--- src/rtl/w_mem_access_ctrl_pkg.sv ---
// Shared definitions for the weight-memory access controller.
// The word width and address width are built up from the SRAM wrapper's
// physical organisation so that a change there propagates automatically.
// Also holds the controller state enum and the arbitration-winner enum.
package w_mem_pkg;

  // A word is formed by four 8-bit SRAM blocks side by side.
  localparam int BYTE_W          = 8;
  localparam int BLOCKS_PER_WORD = 4;

  // Word address = row (10) + column select (2) + bank (1) + block group (2).
  localparam int ROW_AW   = 10;
  localparam int COL_AW   = 2;
  localparam int BANK_AW  = 1;
  localparam int GROUP_AW = 2;

  localparam int DEF_DATA_W   = BLOCKS_PER_WORD * BYTE_W;
  localparam int DEF_ADDR_W   = ROW_AW + COL_AW + BANK_AW + GROUP_AW;
  localparam int DEF_CNT_W    = 16;
  localparam int DEF_STRIDE_W = 8;

  typedef enum logic [1:0] {
    IDLE   = 2'd0,
    STREAM = 2'd1,
    DRAIN  = 2'd2
  } ctrl_state_e;

  // Side that won the most recent read/write conflict.
  typedef enum logic {
    ARB_READ  = 1'b0,
    ARB_WRITE = 1'b1
  } arb_win_e;

endpackage

--- src/rtl/w_mem_access_ctrl_if.sv ---
// Bus bundle for w_mem_access_ctrl: burst control, loader write stream,
// PE-array output stream and the weight SRAM wrapper port pair.
//   master : the surroundings (sequencer, loader, PE array, SRAM wrapper)
//   slave  : the controller itself
interface w_mem_access_ctrl_if
  import w_mem_pkg::*;
#(
  parameter int DATA_W   = DEF_DATA_W,
  parameter int ADDR_W   = DEF_ADDR_W,
  parameter int CNT_W    = DEF_CNT_W,
  parameter int STRIDE_W = DEF_STRIDE_W
);

  // burst control
  logic                start;
  logic [ADDR_W-1:0]   base_addr;
  logic [CNT_W-1:0]    burst_len;
  logic [STRIDE_W-1:0] stride;
  logic                abort;
  logic                busy;
  logic                done;

  // loader write stream
  logic                ld_valid;
  logic [ADDR_W-1:0]   ld_addr;
  logic [DATA_W-1:0]   ld_data;
  logic                ld_ready;

  // PE-array read stream
  logic                out_valid;
  logic [DATA_W-1:0]   out_data;
  logic                out_ready;

  // SRAM wrapper
  logic                mem_rd_enable;
  logic [ADDR_W-1:0]   mem_rd_addr;
  logic [DATA_W-1:0]   mem_rd_data;
  logic                mem_wr_enable;
  logic [ADDR_W-1:0]   mem_wr_addr;
  logic [DATA_W-1:0]   mem_wr_data;

  modport master (
    output start, base_addr, burst_len, stride, abort,
    output ld_valid, ld_addr, ld_data,
    output out_ready,
    output mem_rd_data,
    input  busy, done, ld_ready, out_valid, out_data,
    input  mem_rd_enable, mem_rd_addr, mem_wr_enable, mem_wr_addr, mem_wr_data
  );

  modport slave (
    input  start, base_addr, burst_len, stride, abort,
    input  ld_valid, ld_addr, ld_data,
    input  out_ready,
    input  mem_rd_data,
    output busy, done, ld_ready, out_valid, out_data,
    output mem_rd_enable, mem_rd_addr, mem_wr_enable, mem_wr_addr, mem_wr_data
  );

endinterface

--- src/rtl/w_mem_skid_fifo.sv ---
// Two-entry output buffer between the SRAM read port and the PE array.
// Ports:
//   clk, reset          clock, async active-low reset
//   flush               empty the buffer (wins over push/pop)
//   push, push_data     write one word
//   pop                 consume the head word (ignored when empty)
//   valid, head, count  not-empty flag, head word, occupancy 0..2
// Push and pop in the same cycle are allowed, including when full.
module w_mem_skid_fifo
  import w_mem_pkg::*;
#(
  parameter int DATA_W = DEF_DATA_W
) (
  input  logic              clk,
  input  logic              reset,
  input  logic              flush,
  input  logic              push,
  input  logic [DATA_W-1:0] push_data,
  input  logic              pop,
  output logic              valid,
  output logic [DATA_W-1:0] head,
  output logic [1:0]        count
);

  logic [DATA_W-1:0] mem_q [2];
  logic              wr_ptr_q;
  logic              rd_ptr_q;
  logic [1:0]        count_q;
  logic              do_push;
  logic              do_pop;

  always_comb begin
    do_pop  = pop && (count_q != 2'd0);
    do_push = push && ((count_q != 2'd2) || do_pop);
  end

  always_ff @(posedge clk or negedge reset) begin
    if (!reset) begin
      mem_q[0] <= '0;
      mem_q[1] <= '0;
      wr_ptr_q <= 1'b0;
      rd_ptr_q <= 1'b0;
      count_q  <= 2'd0;
    end else if (flush) begin
      wr_ptr_q <= 1'b0;
      rd_ptr_q <= 1'b0;
      count_q  <= 2'd0;
    end else begin
      if (do_push) begin
        mem_q[wr_ptr_q] <= push_data;
        wr_ptr_q        <= ~wr_ptr_q;
      end
      if (do_pop) begin
        rd_ptr_q <= ~rd_ptr_q;
      end
      count_q <= count_q + {1'b0, do_push} - {1'b0, do_pop};
    end
  end

  assign valid = (count_q != 2'd0);
  assign head  = mem_q[rd_ptr_q];
  assign count = count_q;

endmodule

--- src/rtl/w_mem_access_ctrl.sv ---
// Weight-memory access controller. Shares the single-port-pair weight SRAM
// wrapper between the loader write stream and a strided read burst feeding
// the PE array through a 2-entry output buffer.
// Ports:
//   clk    clock
//   reset  async active-low reset
//   bus    w_mem_access_ctrl_if.slave: burst control (start/abort/busy/done),
//          loader stream (ld_*), PE stream (out_*), SRAM port pair (mem_*)
// Usage rule: the loader and the read burst must target disjoint address
// ranges while a burst runs; there is no read-after-write hazard check.
//
// state  | meaning
// IDLE   | no burst; accepts start
// STREAM | issuing reads while words remain and the buffer has room
// DRAIN  | all reads issued; waiting for the buffer to empty, then done
module w_mem_access_ctrl
  import w_mem_pkg::*;
#(
  parameter int DATA_W   = DEF_DATA_W,
  parameter int ADDR_W   = DEF_ADDR_W,
  parameter int CNT_W    = DEF_CNT_W,
  parameter int STRIDE_W = DEF_STRIDE_W
) (
  input  logic               clk,
  input  logic               reset,
  w_mem_access_ctrl_if.slave bus
);

  ctrl_state_e         state_q, state_d;
  logic [ADDR_W-1:0]   cur_addr_q, cur_addr_d;
  logic [CNT_W-1:0]    remaining_q, remaining_d;
  logic [STRIDE_W-1:0] stride_q, stride_d;
  logic                inflight_q;
  arb_win_e            rr_last_q;

  logic                abort_act;
  logic                rd_elig;
  logic                wr_elig;
  logic                conflict;
  logic                grant_rd;
  logic                grant_wr;
  logic                done_c;

  logic                fifo_push;
  logic                fifo_pop;
  logic                fifo_valid;
  logic [DATA_W-1:0]   fifo_head;
  logic [1:0]          fifo_count;
  logic [1:0]          pending;

  assign abort_act = bus.abort && (state_q != IDLE);

  // Words held or on their way, after this cycle's pop. Counting the pop
  // keeps one read per cycle going when the PE array never stalls.
  assign fifo_pop = fifo_valid && bus.out_ready;
  assign pending  = fifo_count + {1'b0, inflight_q} - {1'b0, fifo_pop};

  assign rd_elig = (state_q == STREAM) && (remaining_q != '0) &&
                   (pending < 2'd2) && !abort_act;
  // Gated by reset so the combinational write grant is also 0 in reset.
  assign wr_elig = bus.ld_valid && reset;

  // On a conflict the side that lost the previous conflict wins.
  assign conflict = rd_elig && wr_elig;
  assign grant_wr = wr_elig && (!rd_elig || (rr_last_q == ARB_READ));
  assign grant_rd = rd_elig && !grant_wr;

  // A read in flight during an abort still returns; it is simply not kept.
  assign fifo_push = inflight_q && !abort_act;

  always_comb begin
    state_d     = state_q;
    cur_addr_d  = cur_addr_q;
    remaining_d = remaining_q;
    stride_d    = stride_q;
    done_c      = 1'b0;
    case (state_q)
      IDLE: begin
        if (bus.start) begin
          cur_addr_d  = bus.base_addr;
          remaining_d = bus.burst_len;
          stride_d    = bus.stride;
          state_d     = (bus.burst_len == '0) ? DRAIN : STREAM;
        end
      end
      STREAM: begin
        if (abort_act) begin
          state_d = IDLE;
        end else if (grant_rd) begin
          cur_addr_d  = cur_addr_q + ADDR_W'(stride_q);
          remaining_d = remaining_q - CNT_W'(1);
          if (remaining_q == CNT_W'(1)) begin
            state_d = DRAIN;
          end
        end
      end
      DRAIN: begin
        if (abort_act) begin
          state_d = IDLE;
        end else if ((fifo_count == 2'd0) && !inflight_q) begin
          state_d = IDLE;
          done_c  = 1'b1;
        end
      end
      default: state_d = IDLE;
    endcase
  end

  always_ff @(posedge clk or negedge reset) begin
    if (!reset) begin
      state_q     <= IDLE;
      cur_addr_q  <= '0;
      remaining_q <= '0;
      stride_q    <= '0;
      inflight_q  <= 1'b0;
      rr_last_q   <= ARB_READ;
    end else begin
      state_q     <= state_d;
      cur_addr_q  <= cur_addr_d;
      remaining_q <= remaining_d;
      stride_q    <= stride_d;
      inflight_q  <= grant_rd;
      if (conflict) begin
        rr_last_q <= grant_wr ? ARB_WRITE : ARB_READ;
      end
    end
  end

  w_mem_skid_fifo #(.DATA_W(DATA_W)) u_fifo (
    .clk       (clk),
    .reset     (reset),
    .flush     (abort_act),
    .push      (fifo_push),
    .push_data (bus.mem_rd_data),
    .pop       (fifo_pop),
    .valid     (fifo_valid),
    .head      (fifo_head),
    .count     (fifo_count)
  );

  assign bus.busy          = (state_q != IDLE);
  assign bus.done          = done_c;
  assign bus.out_valid     = fifo_valid;
  assign bus.out_data      = fifo_head;
  assign bus.ld_ready      = grant_wr;
  assign bus.mem_rd_enable = grant_rd;
  assign bus.mem_rd_addr   = grant_rd ? cur_addr_q : '0;
  assign bus.mem_wr_enable = grant_wr;
  assign bus.mem_wr_addr   = grant_wr ? bus.ld_addr : '0;
  assign bus.mem_wr_data   = grant_wr ? bus.ld_data : '0;

endmodule
--- src/flat_wrapper.sv ---
// flat-port wrapper written by rule: the top's interface ports become plain ports
module w_mem_access_ctrl_flat import w_mem_pkg::*;
#(
  parameter int DATA_W   = DEF_DATA_W,
  parameter int ADDR_W   = DEF_ADDR_W,
  parameter int CNT_W    = DEF_CNT_W,
  parameter int STRIDE_W = DEF_STRIDE_W
)
  (clk, reset, bus_start, bus_base_addr, bus_burst_len, bus_stride, bus_abort, bus_ld_valid, bus_ld_addr, bus_ld_data, bus_out_ready, bus_mem_rd_data, bus_busy, bus_done, bus_ld_ready, bus_out_valid, bus_out_data, bus_mem_rd_enable, bus_mem_rd_addr, bus_mem_wr_enable, bus_mem_wr_addr, bus_mem_wr_data);
  w_mem_access_ctrl_if #(.DATA_W(DATA_W), .ADDR_W(ADDR_W), .CNT_W(CNT_W), .STRIDE_W(STRIDE_W)) bus_i ();
  input  logic clk;
  input  logic reset;
  input wire logic [$bits(bus_i.start)-1:0] bus_start;
  input wire logic [$bits(bus_i.base_addr)-1:0] bus_base_addr;
  input wire logic [$bits(bus_i.burst_len)-1:0] bus_burst_len;
  input wire logic [$bits(bus_i.stride)-1:0] bus_stride;
  input wire logic [$bits(bus_i.abort)-1:0] bus_abort;
  input wire logic [$bits(bus_i.ld_valid)-1:0] bus_ld_valid;
  input wire logic [$bits(bus_i.ld_addr)-1:0] bus_ld_addr;
  input wire logic [$bits(bus_i.ld_data)-1:0] bus_ld_data;
  input wire logic [$bits(bus_i.out_ready)-1:0] bus_out_ready;
  input wire logic [$bits(bus_i.mem_rd_data)-1:0] bus_mem_rd_data;
  output wire logic [$bits(bus_i.busy)-1:0] bus_busy;
  output wire logic [$bits(bus_i.done)-1:0] bus_done;
  output wire logic [$bits(bus_i.ld_ready)-1:0] bus_ld_ready;
  output wire logic [$bits(bus_i.out_valid)-1:0] bus_out_valid;
  output wire logic [$bits(bus_i.out_data)-1:0] bus_out_data;
  output wire logic [$bits(bus_i.mem_rd_enable)-1:0] bus_mem_rd_enable;
  output wire logic [$bits(bus_i.mem_rd_addr)-1:0] bus_mem_rd_addr;
  output wire logic [$bits(bus_i.mem_wr_enable)-1:0] bus_mem_wr_enable;
  output wire logic [$bits(bus_i.mem_wr_addr)-1:0] bus_mem_wr_addr;
  output wire logic [$bits(bus_i.mem_wr_data)-1:0] bus_mem_wr_data;
  assign bus_i.start = bus_start;
  assign bus_i.base_addr = bus_base_addr;
  assign bus_i.burst_len = bus_burst_len;
  assign bus_i.stride = bus_stride;
  assign bus_i.abort = bus_abort;
  assign bus_i.ld_valid = bus_ld_valid;
  assign bus_i.ld_addr = bus_ld_addr;
  assign bus_i.ld_data = bus_ld_data;
  assign bus_i.out_ready = bus_out_ready;
  assign bus_i.mem_rd_data = bus_mem_rd_data;
  assign bus_busy = bus_i.busy;
  assign bus_done = bus_i.done;
  assign bus_ld_ready = bus_i.ld_ready;
  assign bus_out_valid = bus_i.out_valid;
  assign bus_out_data = bus_i.out_data;
  assign bus_mem_rd_enable = bus_i.mem_rd_enable;
  assign bus_mem_rd_addr = bus_i.mem_rd_addr;
  assign bus_mem_wr_enable = bus_i.mem_wr_enable;
  assign bus_mem_wr_addr = bus_i.mem_wr_addr;
  assign bus_mem_wr_data = bus_i.mem_wr_data;
  w_mem_access_ctrl #(.DATA_W(DATA_W), .ADDR_W(ADDR_W), .CNT_W(CNT_W), .STRIDE_W(STRIDE_W)) u_core (.clk(clk), .reset(reset), .bus(bus_i));
endmodule
--- config.mk ---
export PLATFORM = ihp-sg13g2
export DESIGN_NAME = w_mem_access_ctrl_flat
export DESIGN_NICKNAME = d
export VERILOG_FILES = /design/src/rtl/w_mem_access_ctrl_pkg.sv /design/src/rtl/w_mem_access_ctrl_if.sv /design/src/rtl/w_mem_skid_fifo.sv /design/src/rtl/w_mem_access_ctrl.sv /design/src/flat_wrapper.sv
export SDC_FILE = /design/constraint.sdc
export NUM_CORES = 1
export LEC_CHECK = 0
export BUFFER_PORTS_ARGS = -buffer_cell sg13g2_buf_2
export CORE_ASPECT_RATIO = 1.5
export CORE_MARGIN = 22
export CORE_UTILIZATION = 57
export CTS_BUF_LIST = sg13g2_buf_4 sg13g2_buf_8
export CTS_CLUSTER_SIZE = 5
export DETAILED_ROUTE_END_ITERATION = 12
export PLACE_DENSITY = 0.89
export RECOVER_POWER = 50
export SETUP_SLACK_MARGIN = 0.15
export SYNTH_ARGS = -nofsm -noshare
export SYNTH_HDL_FRONTEND = slang
export SYNTH_SLANG_ARGS = --single-unit
--- constraint.sdc ---
create_clock -name clk -period 2.3 [get_ports clk]
set_input_delay 0.46 -clock clk [delete_from_list [all_inputs] [get_ports clk]]
set_output_delay 0.46 -clock clk [all_outputs]
set_load 0.005 [all_outputs]
## Word level (Yosys, flattened, before mapping)

Index checks and enable logic that the tools add are counted.

| word-level totals | value |
|---|---|
| bits in registers | 111 |
| output and inout bits | 100 |

| operators by class | value |
|---|---|
| $add $sub $neg | 6 |
| order comparisons | 4 |
| equal/unequal tests | 10 |
| muxes and demuxes | 34 |
| bitwise operators | 6 |
| reductions and logical operators | 33 |

Operators with widths:

| operator | number |
|---|---|
| 32-bit two-way mux | 5 |
| 15-bit two-way mux | 5 |
| 64-bit bitwise mux | 1 |
| 16-bit two-way mux | 3 |
| 32-bit demux with 1-bit select | 1 |
| 16-bit case mux with 2 select lines | 1 |
| 15-bit case mux with 2 select lines | 1 |
| 16-bit by 1-bit == test with 1-bit output (second input constant) | 1 |
| 16-bit zero test | 1 |
| 2-bit two-way mux | 8 |
| 16-bit nonzero test | 1 |
| 16-bit by 1-bit subtractor with 16-bit output (second input constant) | 1 |
| 15-bit by 8-bit adder with 15-bit output | 1 |
| 1-bit logical AND | 14 |
| 2-bit nonzero test | 5 |
| 1-bit two-way mux | 8 |
| 4-bit AND reduction | 2 |
| 2-bit != test (second input constant) | 3 |
| 3-bit by 1-bit != test with 1-bit output (second input constant) | 2 |
| 2-bit case mux with 3 select lines | 1 |
| 2-bit by 1-bit adder with 2-bit output | 2 |
| 2-bit >= comparator (second input constant) | 2 |
| 1-bit zero test | 4 |
| 2-bit zero test | 2 |
| 11 further kinds | 18 |

## Longest topological paths before layout

Gate-level depths: netlist of the first run.

| depth | value |
|---|---|
| depth in word-level cells | 14 |
| mapped depth | 10 |
| mapped depth without buffers | 8 |

## Modules after synthesis

A second synthesis of the first run with hierarchy kept.

| unflattened totals | value |
|---|---|
| cell total of the unflattened synthesis | 627 |
| area total of the unflattened synthesis | 11379.4 um^2 |

By module, submodules not included:

| module | times used | cells an instance | area an instance (um^2) | seq. area each (um^2) |
|---|---|---|---|---|
| w_mem_access_ctrl | 1 | 430 | 5909.0 | 2106.5 |
| w_mem_skid_fifo | 1 | 197 | 5470.4 | 3331.2 |

## Least setup slack after synthesis of the first run

OpenSTA, ideal clock, no wires.

| path | value |
|---|---|
| path type | input to output |
| from | in bus_out_ready |
| to | out bus_mem_wr_addr[0] |
| data arrival time | 1.322 ns |
| data required time | 1.840 ns |
| slack | 0.518 ns |
| cell stages on the path | 8 |
| path buffers | 3 |
| cell sequence | nor2b_1 -> mux2_1 -> a221oi_1 -> buf_4 -> a21oi_2 -> buf_4 -> buf_8 -> and2_1 |

| between the ends | value |
|---|---|
| cells in the longest elaborated chain, start to end | 9 |

Ends and longest elaborated chain:

| element | RTL line | text |
|---|---|---|
| start, declared | flat_wrapper.sv:21 | `input wire logic [$bits(bus_i.out_ready)-1:0] bus_out_ready;` |
| 1-bit logical AND | w_mem_access_ctrl.sv:55 | `assign fifo_pop = fifo_valid && bus.out_ready;` |
| 2-bit by 1-bit subtractor with 2-bit output | w_mem_access_ctrl.sv:56 | `assign pending = fifo_count + {1'b0, inflight_q} - {1'b0, fifo_pop};` |
| 2-bit < comparator | w_mem_access_ctrl.sv:59 | `(pending < 2'd2) && !abort_act;` |
| 1-bit logical AND | w_mem_access_ctrl.sv:58 | `assign rd_elig = (state_q == STREAM) && (remaining_q != '0) &&` |
| 1-bit logical AND | w_mem_access_ctrl.sv:59 |  |
| 1-bit zero test | w_mem_access_ctrl.sv:65 | `assign grant_wr = wr_elig && (!rd_elig \|\| (rr_last_q == ARB_READ));` |
| 1-bit logical OR | w_mem_access_ctrl.sv:65 |  |
| 1-bit logical AND | w_mem_access_ctrl.sv:65 |  |
| 15-bit two-way mux | w_mem_access_ctrl.sv:149 | `assign bus.mem_wr_addr = grant_wr ? bus.ld_addr : '0;` |
| end, declared | flat_wrapper.sv:31 | `output wire logic [$bits(bus_i.mem_wr_addr)-1:0] bus_mem_wr_addr;` |

No other way between the ends.

## Worst setup path after layout of the first run

| path | value |
|---|---|
| from | in bus_out_ready |
| to | out bus_mem_rd_addr[8] |

| between the ends | value |
|---|---|
| cells in the longest elaborated chain, start to end | 11 |

Ends and longest elaborated chain:

| element | RTL line | text |
|---|---|---|
| 1-bit logical AND (*) | w_mem_access_ctrl.sv:55 |  |
| 2-bit by 1-bit subtractor with 2-bit output (*) | w_mem_access_ctrl.sv:56 |  |
| 2-bit < comparator (*) | w_mem_access_ctrl.sv:59 |  |
| 1-bit logical AND (*) | w_mem_access_ctrl.sv:58 |  |
| 1-bit logical AND (*) | w_mem_access_ctrl.sv:59 |  |
| 1-bit zero test | w_mem_access_ctrl.sv:65 |  |
| 1-bit logical OR | w_mem_access_ctrl.sv:65 |  |
| 1-bit logical AND | w_mem_access_ctrl.sv:65 |  |
| 1-bit zero test | w_mem_access_ctrl.sv:66 | `assign grant_rd = rd_elig && !grant_wr;` |
| 1-bit logical AND (*) | w_mem_access_ctrl.sv:66 |  |
| 15-bit two-way mux (*) | w_mem_access_ctrl.sv:147 | `assign bus.mem_rd_addr = grant_rd ? cur_addr_q : '0;` |
| end, declared | flat_wrapper.sv:29 | `output wire logic [$bits(bus_i.mem_rd_addr)-1:0] bus_mem_rd_addr;` |

Mark *: on every way between the ends. The rest lies on a longest branch, timed or not.

==> results of run 1 <==
stage by stage:
stage,cell area (um2),util,hold WS (ns)
after global routing,13700,0.725,0.328
after CTS,13600,0.720,0.304
final,13700,0.725,0.300
after floorplan,11000,-,0.263
after global placement,13100,0.697,0.275
after detailed placement,13100,0.697,0.294
worst max-delay path by stage:
| stage | from | end | slack [ns] | cells past startpoint |
|---|---|---|---|---|
| floorplan | bus_out_ready | bus_mem_wr_addr[0] | 0.52 | 8 |
| global placement | bus_out_ready | bus_mem_rd_addr[3] | 0.16 | 9 |
| detailed placement | bus_out_ready | bus_mem_rd_addr[5] | 0.12 | 9 |
| CTS | u_core.remaining_q[0] | bus_mem_wr_data[21] | 0.15 | 8 |
| global route | u_core.u_fifo.count[0] | bus_mem_rd_addr[8] | 0.13 | 9 |
| finish | bus_out_ready | bus_mem_rd_addr[8] | 0.23 | 10 |
registers in the layout, summed over array words and instances (netlist names):
signal,flops
u_core.cur_addr_q,15
u_core.inflight_q,1
u_core.remaining_q,16
u_core.rr_last_q,1
u_core.state_q,2
u_core.stride_q,8
u_core.u_fifo.count,2
u_core.u_fifo.mem_q,64
u_core.u_fifo.rd_ptr_q,1
u_core.u_fifo.wr_ptr_q,1
what timing repair did:
item | CTS | global route
setup buffers | 2 | 9
pin swaps | 2 | 5
endpoints found under the setup margin | 22 | 52
resized for setup | 2 | 17
routing by layer:
layer   share of wire  vias up
Metal2           0.52     2701
Metal4          0.047        4
Metal1              -     2790
Metal5        0.00058        -
Metal3           0.43      229
placed cells by master, fill, tap and decap left out, drive strengths merged:
| cell | n |
|---|---|
| and4 | 1 |
| nand2 | 25 |
| o21ai | 49 |
| buf | 325 |
| inv | 29 |
| a221oi | 8 |
| a21o | 8 |
| nand3b | 2 |
| and3 | 2 |
| nand3 | 15 |
| or4 | 1 |
| or2 | 6 |
| nor2 | 41 |
| a22oi | 19 |
| mux2 | 105 |
| nand2b | 10 |
| nor3 | 12 |
| and2 | 55 |
| nor2b | 7 |
| nand4 | 10 |
| nor4 | 12 |
| or3 | 1 |
| xor2 | 4 |
| a21oi | 28 |
| dfrbpq | 111 |
| xnor2 | 5 |
synth_stat cells (all sizes together) (2+ instances only):
cell type	count	area, um2
dfrbpq	111	5440
mux2	105	1910
and3	2	25.4
nand4	10	109
inv	28	154
buf	43	461
nor2	41	298
nor4	12	152
a21oi	28	265
or2	6	54.4
nor3	12	109
a22oi	19	206
and2	55	499
a221oi	8	116
xor2	4	58.1
xnor2	5	72.6
nand3b	2	25.4
o21ai	49	445
nand2	25	185
a21o	8	102
nand2b	10	90.7
nand3	15	136
nor2b	7	63.5
report_power, final:
| part | total [mW] | internal [mW] | switching [mW] |
|---|---|---|---|
| registers | 4.30 | 3.85 | 0.443 |
| clock network | 0.999 | 0.541 | 0.458 |
| logic | 2.77 | 1.40 | 1.37 |
| total | 8.07 | 5.79 | 2.27 |
worst max-delay path: stages:
cell	delay, ns
buf_2	0.08
nor2b_2	0.07
mux2_1	0.18
a221oi_1	0.19
buf_1	0.16
nand2_2	0.12
buf_4	0.12
inv_4	0.05
and2_1	0.09
buf_2	0.08
kinds of logic after synthesis:
| logic type | after synthesis | synth area share |
|---|---|---|
| AOI/OAI and AO/OA | 112 | 0.103 |
| xor gates and xnor gates | 9 | 0.0119 |
| DFF | 111 | 0.494 |
| buffers and inverters | 71 | 0.0559 |
| and+or+nand+nor | 200 | 0.163 |
| muxes | 105 | 0.173 |
layout make-up:
class	count	area, um2
clock buffer	17	401
clock inverter	1	5.44
fill	804	5180
inverter	28	158
multi-input combinational	426	4970
sequential	111	5440
timing repair buffer	308	2680
==> impl_results.md, run 1 <==
* Worst-Margin Slew at 0.371 ns
* Metal4 wire len at 1310 um
* Critical Path AT at 1.61 ns
* Yosys reg bits at 111
* DR vias at 5724
* Worst R2R Start: u_core.remaining_q[5]
* RePlAce Congestion at 0.636
* GR peak layer: Metal2
* Total Power at 8.07 mW
* Post-Syn Area at 11000 um2
* Total I/O pin count at 224
* Violated checks: max-fanout violations
* Depth of the most critical reg-to-reg path at 10
* Mean Syn Cell Area at 18.1 um2
* Post-synthesis sequential area ratio at 0.494
* Grt Metal3 use at 0.160
* Place WS at 0.121 ns
* Final hold vios at 0
* Worst-Skew Late Latency at 0.24 ns
* First-pass GRT wire length at 40400 um
* # nets final at 1016
* Largest net degree at the start of global routing at 17
* Routed WL at 27700 um
* Number of global-route vias before repair at 5623
* Reg2Reg Capture Point: u_core.remaining_q[0]
* Die area at 33700 um2
* Layout cell share with drive strength beyond 1 at 0.290
* CTS root buf: buf_8
* Library cells used by synthesis at 33
* Hold Path Stages at 1
* Post-Synthesis Net Count at 732
* Initial Util at 0.585
* Final setup margin at 0.230 ns
* R2r setup slk at 0.47 ns
* DP HPWL at 22700 um
* Max_slew headroom at 0.852
* Mapped Cells at 608
* Fin crit period at 2.07 ns
* Layout area overhead at 24.1%
* Tcrit/Tclk final at 0.900
* CTS tree: done
* Type of the worst min-delay path: reg2reg
* Crit path max fanout at 8
* Sum Neg Setup Slack at 0 ns
* Initial DRC count at 347
* Diode count at 0
* Worst Setup End Kind: primary output
* Data required time of the worst path at 1.84 ns
* Metal2 usage in global routing at 0.284
* Register clock-pin slew on the reported worst setup and hold paths at 0.03 ns
* Tap Cells at 0
* Port Buffer Count at 223
* H-tree Lvls at 4
* Unrepaired setup endpoints after global routing: yes
* Worst setup SP type: input port
* PwrDens at 591 nW/um2
* Rows at 44
* Max Clock Skew at 0.00401 ns
* Leakage dissipation at 431 nW
* IR drop worst, VDD at 10.1 mV
* Placed insts at 862
* YS warnings at 1
* GR Overflow Total at 0
* Drt wl/cell at 31.1 um
* Longest Clk Path Bufs at 2
* Metal4 GRT Util at 0.00369
* Post-Layout Cell Count at 891
* Initial antenna violation count at 0
* Hold-fix buffers, CTS at 0
* Die width at 157 um
* Peak Freq at 0.483 GHz
* Main flop type after synthesis: dfrbpq_1
* Core area at 18800 um2
* Metal3 Wirelength at 11800 um
* Max-Cap Viols at 0
* Max-fanout violation count at 1
* ANT nets after route at 0
* Setup-failing EPs final at 0
* Tot GR Track Use at 0.108
* Outcome: finished with violations
* Slew Viols, Final at 0
* Vias per cell at 6.42
* Hold Crit Endpoint: u_core.rr_last_q
* Crit Path Category: in2out
* CTS buffer count at 17
* Metal2 Routed Length at 14500 um
* Drt pass-1 iters at 4
* Hold Crit Start: u_core.rr_last_q
* Die Height at 214 um
* DRC at 0
* Sink Count at 111
No activity file was read; power rests on OpenSTA's default activity.
==> inputs of run 2 (changes only) <==
--- a/config.mk
+++ b/config.mk
@@ -8,11 +8,11 @@
 export BUFFER_PORTS_ARGS = -buffer_cell sg13g2_buf_2
 export CORE_ASPECT_RATIO = 1.5
 export CORE_MARGIN = 22
-export CORE_UTILIZATION = 57
+export CORE_UTILIZATION = 48
 export CTS_BUF_LIST = sg13g2_buf_4 sg13g2_buf_8
 export CTS_CLUSTER_SIZE = 5
 export DETAILED_ROUTE_END_ITERATION = 12
-export PLACE_DENSITY = 0.89
+export PLACE_DENSITY = 0.8
 export RECOVER_POWER = 50
 export SETUP_SLACK_MARGIN = 0.15
 export SYNTH_ARGS = -nofsm -noshare
==> constraint.sdc (replaced) <==
create_clock -name clk -period 1.8 [get_ports clk]
set_input_delay 0.36 -clock clk [delete_from_list [all_inputs] [get_ports clk]]
set_output_delay 0.36 -clock clk [all_outputs]
set_load 0.005 [all_outputs]
==> run 2 against run 1 <==
  * The run ends with max-fanout violations, negative setup slack unresolved
  * Cell count up 3.3%
  * Global-route usage down 1.8 points
  * Highest routed layer unchanged
  * Combinational power increased by 34%
  * Non-clock buffer count rose by 29
  * First-iteration DRC count unchanged
  * Worst setup slack worse by 0.35 ns
  * Sequential share of layout area decreased by 1.5 points
  * Sequential power rose by 27%
  * Hold slack got worse by 0.0072 ns
  * Via count fell by 4.1%
  * Register-to-register slack got worse by 0.36 ns
==> impl_results.md, run 2 (same netlist as run 1, synthesis figures left out) <==
* Sum Neg Setup Slack at -5.13 ns
* Max-fanout violation count at 1
* Max Clock Skew at 0.00623 ns
* DR vias at 5488
* Fillers at 1122
* GR Overflow Total at 0
* CTS root buf: buf_8
* Crit Path Category: reg2out
* Depth of the most critical reg-to-reg path at 13
* Outcome: finished with violations
* Placed inst area at 13300 um2
* R2r setup slk at 0.11 ns
* H-tree Lvls at 4
* Metal4 wire len at 631 um
* Routed WL at 26300 um
* Diode count at 0
* IR drop worst, VDD at 9.70 mV
* Layout area overhead at 28.9%
* Max reg flops at 64
* Layout cell share with drive strength beyond 1 at 0.303
* Place WS at -0.00948 ns
* Unrepaired setup endpoints after global routing: yes
* Setup-failing EPs final at 65
* Port Buffer Count at 223
* Commonest non-fill, non-tap cell in the layout: buf_2
* First-pass GRT wire length at 39000 um
* CTS tree: done
* Total I/O pin count at 224
* CTS buffer count at 17
* RePlAce Congestion at 0.630
* Post-route design area at 14200 um2
* # nets final at 1045
* Initial DRC count at 347
* Vias per cell at 5.97
* Tot GR Track Use at 0.0901
* Worst setup path endpoint: bus_mem_wr_data[12]
* Largest net degree at the start of global routing at 17
* Worst setup SP type: flip-flop
* Worst-Margin Slew at 0.393 ns
* Rows at 48
* DP HPWL at 21600 um
* Tcrit/Tclk final at 1.07
* Die Height at 230 um
* Area occupied by multi-input gates at 5010 um2
* Die area at 38500 um2
* Final setup margin at -0.119 ns
* ANT nets after route at 0
* Min Hold Slack at 0.293 ns
* Leakage dissipation at 616 nW
* Worst-Skew Late Latency at 0.23 ns
* Initial Util at 0.492
* Peak Freq at 0.521 GHz
* Commonest cells after routing, fill and taps aside: buf_2, dfrbpq_1, mux2_1
* Hold-fix buffers, CTS at 0
* Critical Path AT at 1.56 ns
* Max-Cap Viols at 0
* Metal3 Wirelength at 12100 um
* DRC at 0
* Drt wl/cell at 28.6 um
* Post-Layout Cell Count at 920
* Worst R2R Start: u_core.remaining_q[1]
* Hold Path Stages at 3
* Reg2Reg Capture Point: u_core.cur_addr_q[7]
* Longest Clk Path Bufs at 2
* Core area at 22400 um2
* Placed insts at 882
* Die width at 168 um
* Biggest regs: u_core.u_fifo.mem_q: 64 flops, u_core.remaining_q: 16 flops, u_core.cur_addr_q: 15 flops
* Register clock-pin slew on the reported worst setup and hold paths at 0.03 ns
* Worst Setup End Kind: primary output
* CP startpoint: u_core.remaining_q[1]
* Type of the worst min-delay path: in2reg
* Final hold vios at 0
* Data required time of the worst path at 1.44 ns
* PwrDens at 735 nW/um2
* Tap Cells at 0
* Sequential cell area at 5450 um2
* Fin crit period at 1.92 ns
* Top reg by flops: u_core.u_fifo.mem_q
* Crit path max fanout at 8
* Initial antenna violation count at 0
* Slew Viols, Final at 0
* Number of global-route vias before repair at 5613
* Drt pass-1 iters at 4
* Max_slew headroom at 0.843
* Metal2 Routed Length at 13500 um
* Violated checks: max-fanout violations, negative setup slack
* Sink Count at 111
==> run 2: cell types whose count changed in the layout (fill, tap and decap cells not counted), sizes merged <==
cell,previous run,this run
buf,325,354
==> run 2: per-stage QoR <==
step,total power [mW],util
global route,11.0,0.634
floorplan,7.72,-
global placement,8.91,0.596
detailed placement,8.98,0.596
finish,10.4,0.634
CTS,10.3,0.627
==> run 2: critical path, cell delays in order (launching register included) <==
cell and delay, ns:
dfrbpq_2 0.19, nor4_2 0.21, and4_2 0.25, a221oi_1 0.08
buf_2 0.11, a21oi_2 0.11, buf_8 0.12, buf_1 0.08
and2_1 0.09, buf_2 0.09
==> run 2: metal layers <==
layer / global-route usage / share of wire
Metal4: 0.000597 / 0.024
Metal3: 0.148 / 0.46
Metal5: 0 / 0.00023
Metal2: 0.220 / 0.51
==> run 2: report_power, final <==
part | total (mW) | switching [mW] | internal, mW
registers | 5.45 | 0.522 | 4.93
logic | 3.72 | 1.73 | 1.99
clock network | 1.26 | 0.566 | 0.691
total | 10.4 | 2.82 | 7.61
==> run 2: worst min-delay path by stage <==
stage	startpoint	slack [ns]	end
after floorplan	u_core.remaining_q[12]	0.26	u_core.remaining_q[12]
after global placement	u_core.remaining_q[12]	0.27	u_core.remaining_q[12]
after detailed placement	u_core.remaining_q[12]	0.28	u_core.remaining_q[12]
after CTS	bus_stride[3]	0.27	u_core.stride_q[3]
after global routing	bus_stride[3]	0.27	u_core.stride_q[3]
final	bus_stride[3]	0.29	u_core.stride_q[3]
==> run 2: repair_timing <==
item,CTS,global route
cloned,0,0
hold endpoints to repair,0,0
setup endpoints to repair,65,80
setup buffers,9,11
gates resized for setup,28,13
pin swaps,41,14
==> run 2: layout make-up <==
cell class / instances / share of cell area
Sequential cell: 111 / 0.384
Clock buffer: 17 / 0.0283
Multi-Input combinational cell: 426 / 0.353
Inverter: 28 / 0.0111
Clock inverter: 1 / 0.000384
Timing Repair Buffer: 337 / 0.224
==> inputs of run 3 (changes only) <==
--- a/config.mk
+++ b/config.mk
@@ -5,6 +5,7 @@
 export SDC_FILE = /design/constraint.sdc
 export NUM_CORES = 1
 export LEC_CHECK = 0
+export ABC_AREA = 1
 export BUFFER_PORTS_ARGS = -buffer_cell sg13g2_buf_2
 export CORE_ASPECT_RATIO = 1.5
 export CORE_MARGIN = 22
==> run 3 against run 2 <==
  * The run still ends with max-fanout violations, negative setup slack unresolved
  * Via count grew 25%
  * Routed wire length grew 27%
  * Non-clock buffer count grew 91
  * Global-route usage grew 1.1 points
  * Power grew 9.3%
  * Utilization grew 7.3 points
  * Clock skew grew 0.0023 ns
  * Maximum frequency shrank 21%
==> impl_results.md, run 3 <==
* IR drop worst, VDD at 8.60 mV
* Biggest regs: u_core.u_fifo.mem_q: 64 flops, u_core.remaining_q: 16 flops, u_core.cur_addr_q: 15 flops
* Register clock-pin slew on the reported worst setup and hold paths at 0.04 ns
* Commonest non-fill, non-tap cell in the layout: buf_2
* Worst Setup End Kind: flip-flop
* Tot GR Track Use at 0.101
* Critical path's slowest cell: dfrbpq_1
* Main flop type after synthesis: dfrbpq_1
* Area occupied by multi-input gates at 4970 um2
* YS warnings at 1
* DRC at 0
* H-tree Lvls at 4
* Drt wl/cell at 29.2 um
* Max-fanout violation count at 1
* Crit path max fanout at 2
* DR vias at 6845
* Post-Layout Cell Count at 1149
* RePlAce Congestion at 0.586
* DP HPWL at 22100 um
* Placed insts at 1007
* Critical Path AT at 2.53 ns
* Post-Syn Area at 10900 um2
* Mean Syn Cell Area at 15.1 um2
* Routed WL at 33500 um
* PwrDens at 723 nW/um2
* Drt pass-1 iters at 5
* Yosys reg bits at 111
* Worst-Skew Late Latency at 0.24 ns
* Diode count at 0
* Max_slew headroom at 0.891
* Max-Cap Viols at 0
* Cell with the most instances after synthesis: nand2_1
* CTS buffer count at 17
* Library cells used by synthesis at 28
* Setup-failing EPs final at 98
* Initial antenna violation count at 0
* Max Clock Skew at 0.00851 ns
* Final hold vios at 0
* Hold Path Stages at 2
* Metal2 Routed Length at 17400 um
* Longest Clk Path Bufs at 2
* Metal4 wire len at 3160 um
* Type of the worst min-delay path: reg2reg
* Most used cell, CP: buf_1
* CTS tree: done
* Fin crit period at 2.43 ns
* Top reg by flops: u_core.u_fifo.mem_q
* Tap Cells at 0
* Peak Freq at 0.412 GHz
* Sink Count at 111
* Fillers at 959
* Layout Utilization at 0.707
* Worst-Margin Slew at 0.273 ns
* Most frequent cells after synthesis: nand2_1, dfrbpq_1, o21ai_1, inv_1, nor2_1
* Unrepaired setup endpoints after global routing: yes
* Largest net degree at the start of global routing at 17
* Depth of the most critical reg-to-reg path at 27
* Die area at 38300 um2
* Vias per cell at 5.96
* Violated checks: max-fanout violations, negative setup slack
* First-pass GRT wire length at 43900 um
* GR Overflow Total at 0
* Leakage dissipation at 554 nW
* Final setup margin at -0.628 ns
* Crit Path Category: reg2reg
* CTS root buf: buf_8
* Top cell type's share of synthesized area at 0.497
* Post-synthesis sequential area ratio at 0.497
* Number of global-route vias before repair at 6480
* Place WS at -0.0419 ns
* Max stage delay on crit path at 0.19 ns
* Hold-fix buffers, CTS at 0
* Metal3 Wirelength at 13000 um
* Outcome: finished with violations
* Port Buffer Count at 223
* Rows at 48
* Die Height at 229 um
* Initial Util at 0.491
* Sum Neg Setup Slack at -46.10 ns
* Mapped Cells at 727
* Slew Viols, Final at 0
* # nets final at 1260
* Top post-synthesis cells by area: dfrbpq_1, o21ai_1, nand2_1
* Worst setup SP type: flip-flop
* Total I/O pin count at 224
* Min Hold Slack at 0.289 ns
* Layout cell share with drive strength beyond 1 at 0.339
* Synth area leader: dfrbpq_1
* Layout area overhead at 44.0%
* Tcrit/Tclk final at 1.35
* Initial DRC count at 462
* Sequential cell area at 5440 um2
* Data required time of the worst path at 1.90 ns
* Core area at 22300 um2
* ANT nets after route at 0
* Commonest cells after routing, fill and taps aside: buf_2, buf_1, nand2_1
* Die width at 167 um
* Max reg flops at 64
* Post-Synthesis Net Count at 851
-- run 3: where the power goes --
group          switching, mW  internal (mW)
Combinational           2.38           2.25
Clock                  0.632          0.715
Sequential             0.483           4.93
-- run 3: what timing repair did --
item,in CTS,in global routing
endpoints found under the hold margin,0,0
resized for setup,68,95
pin swaps,18,25
setup buffers,86,24
setup endpoints to repair,96,105
-- run 3: worst paths after layout --
check                                         from                       to  slack [ns]
max                          u_core.remaining_q[7]   u_core.remaining_q[15]       -0.63
min                        u_core.u_fifo.mem_q[56]  u_core.u_fifo.mem_q[56]        0.29
max reg2reg                  u_core.remaining_q[7]   u_core.remaining_q[15]       -0.63
min reg2reg                u_core.u_fifo.mem_q[56]  u_core.u_fifo.mem_q[56]        0.29
max in group asynchronous                    reset  u_core.u_fifo.mem_q[54]        0.48
min in group asynchronous                    reset    u_core.remaining_q[1]        0.52
-- run 3: worst max-delay path, delay by kind of cell, from the launching register on --
kind	cells	cell delay, ns
DFF	1	0.19
and+or+nand+nor	8	0.66
AOI/OAI and AO/OA	3	0.22
buffers and inverters	16	1.24
-- run 3: layout make-up --
type / count / share of cell area
Sequential cell: 111 / 0.345
Multi-Input combinational cell: 492 / 0.315
Inverter: 86 / 0.0313
Clock buffer: 17 / 0.0254
Timing Repair Buffer: 428 / 0.278
Clock inverter: 15 / 0.00518
-- run 3: cell families (layout without fill, tap and decap cells) --
| group | after synthesis | in the layout | share of synthesized area |
|---|---|---|---|
| DFF | 111 | 111 | 0.497 |
| and+or+nand+nor | 284 | 284 | 0.211 |
| muxes | 40 | 40 | 0.0663 |
| xor gates and xnor gates | 15 | 15 | 0.0199 |
| AOI/OAI and AO/OA | 153 | 153 | 0.130 |
| buffers and inverters | 124 | 546 | 0.0762 |
-- run 3: per-stage QoR --
step / cell area, um2 / total power [mW]
2_1_floorplan: 11000 / 7.74
3_3_place_gp: 13400 / 8.91
3_5_place_dp: 13400 / 9.04
4_1_cts: 14900 / 10.8
5_1_grt: 15800 / 12.0
6_report: 15800 / 11.4
-- run 3: per-layer routing --
metal	up-vias	part of all wire	GRT usage
Metal5	-	0.000060	0
Metal4	2	0.094	0.00683
Metal3	412	0.39	0.147
Metal2	3171	0.52	0.266
Metal1	3260	-	-
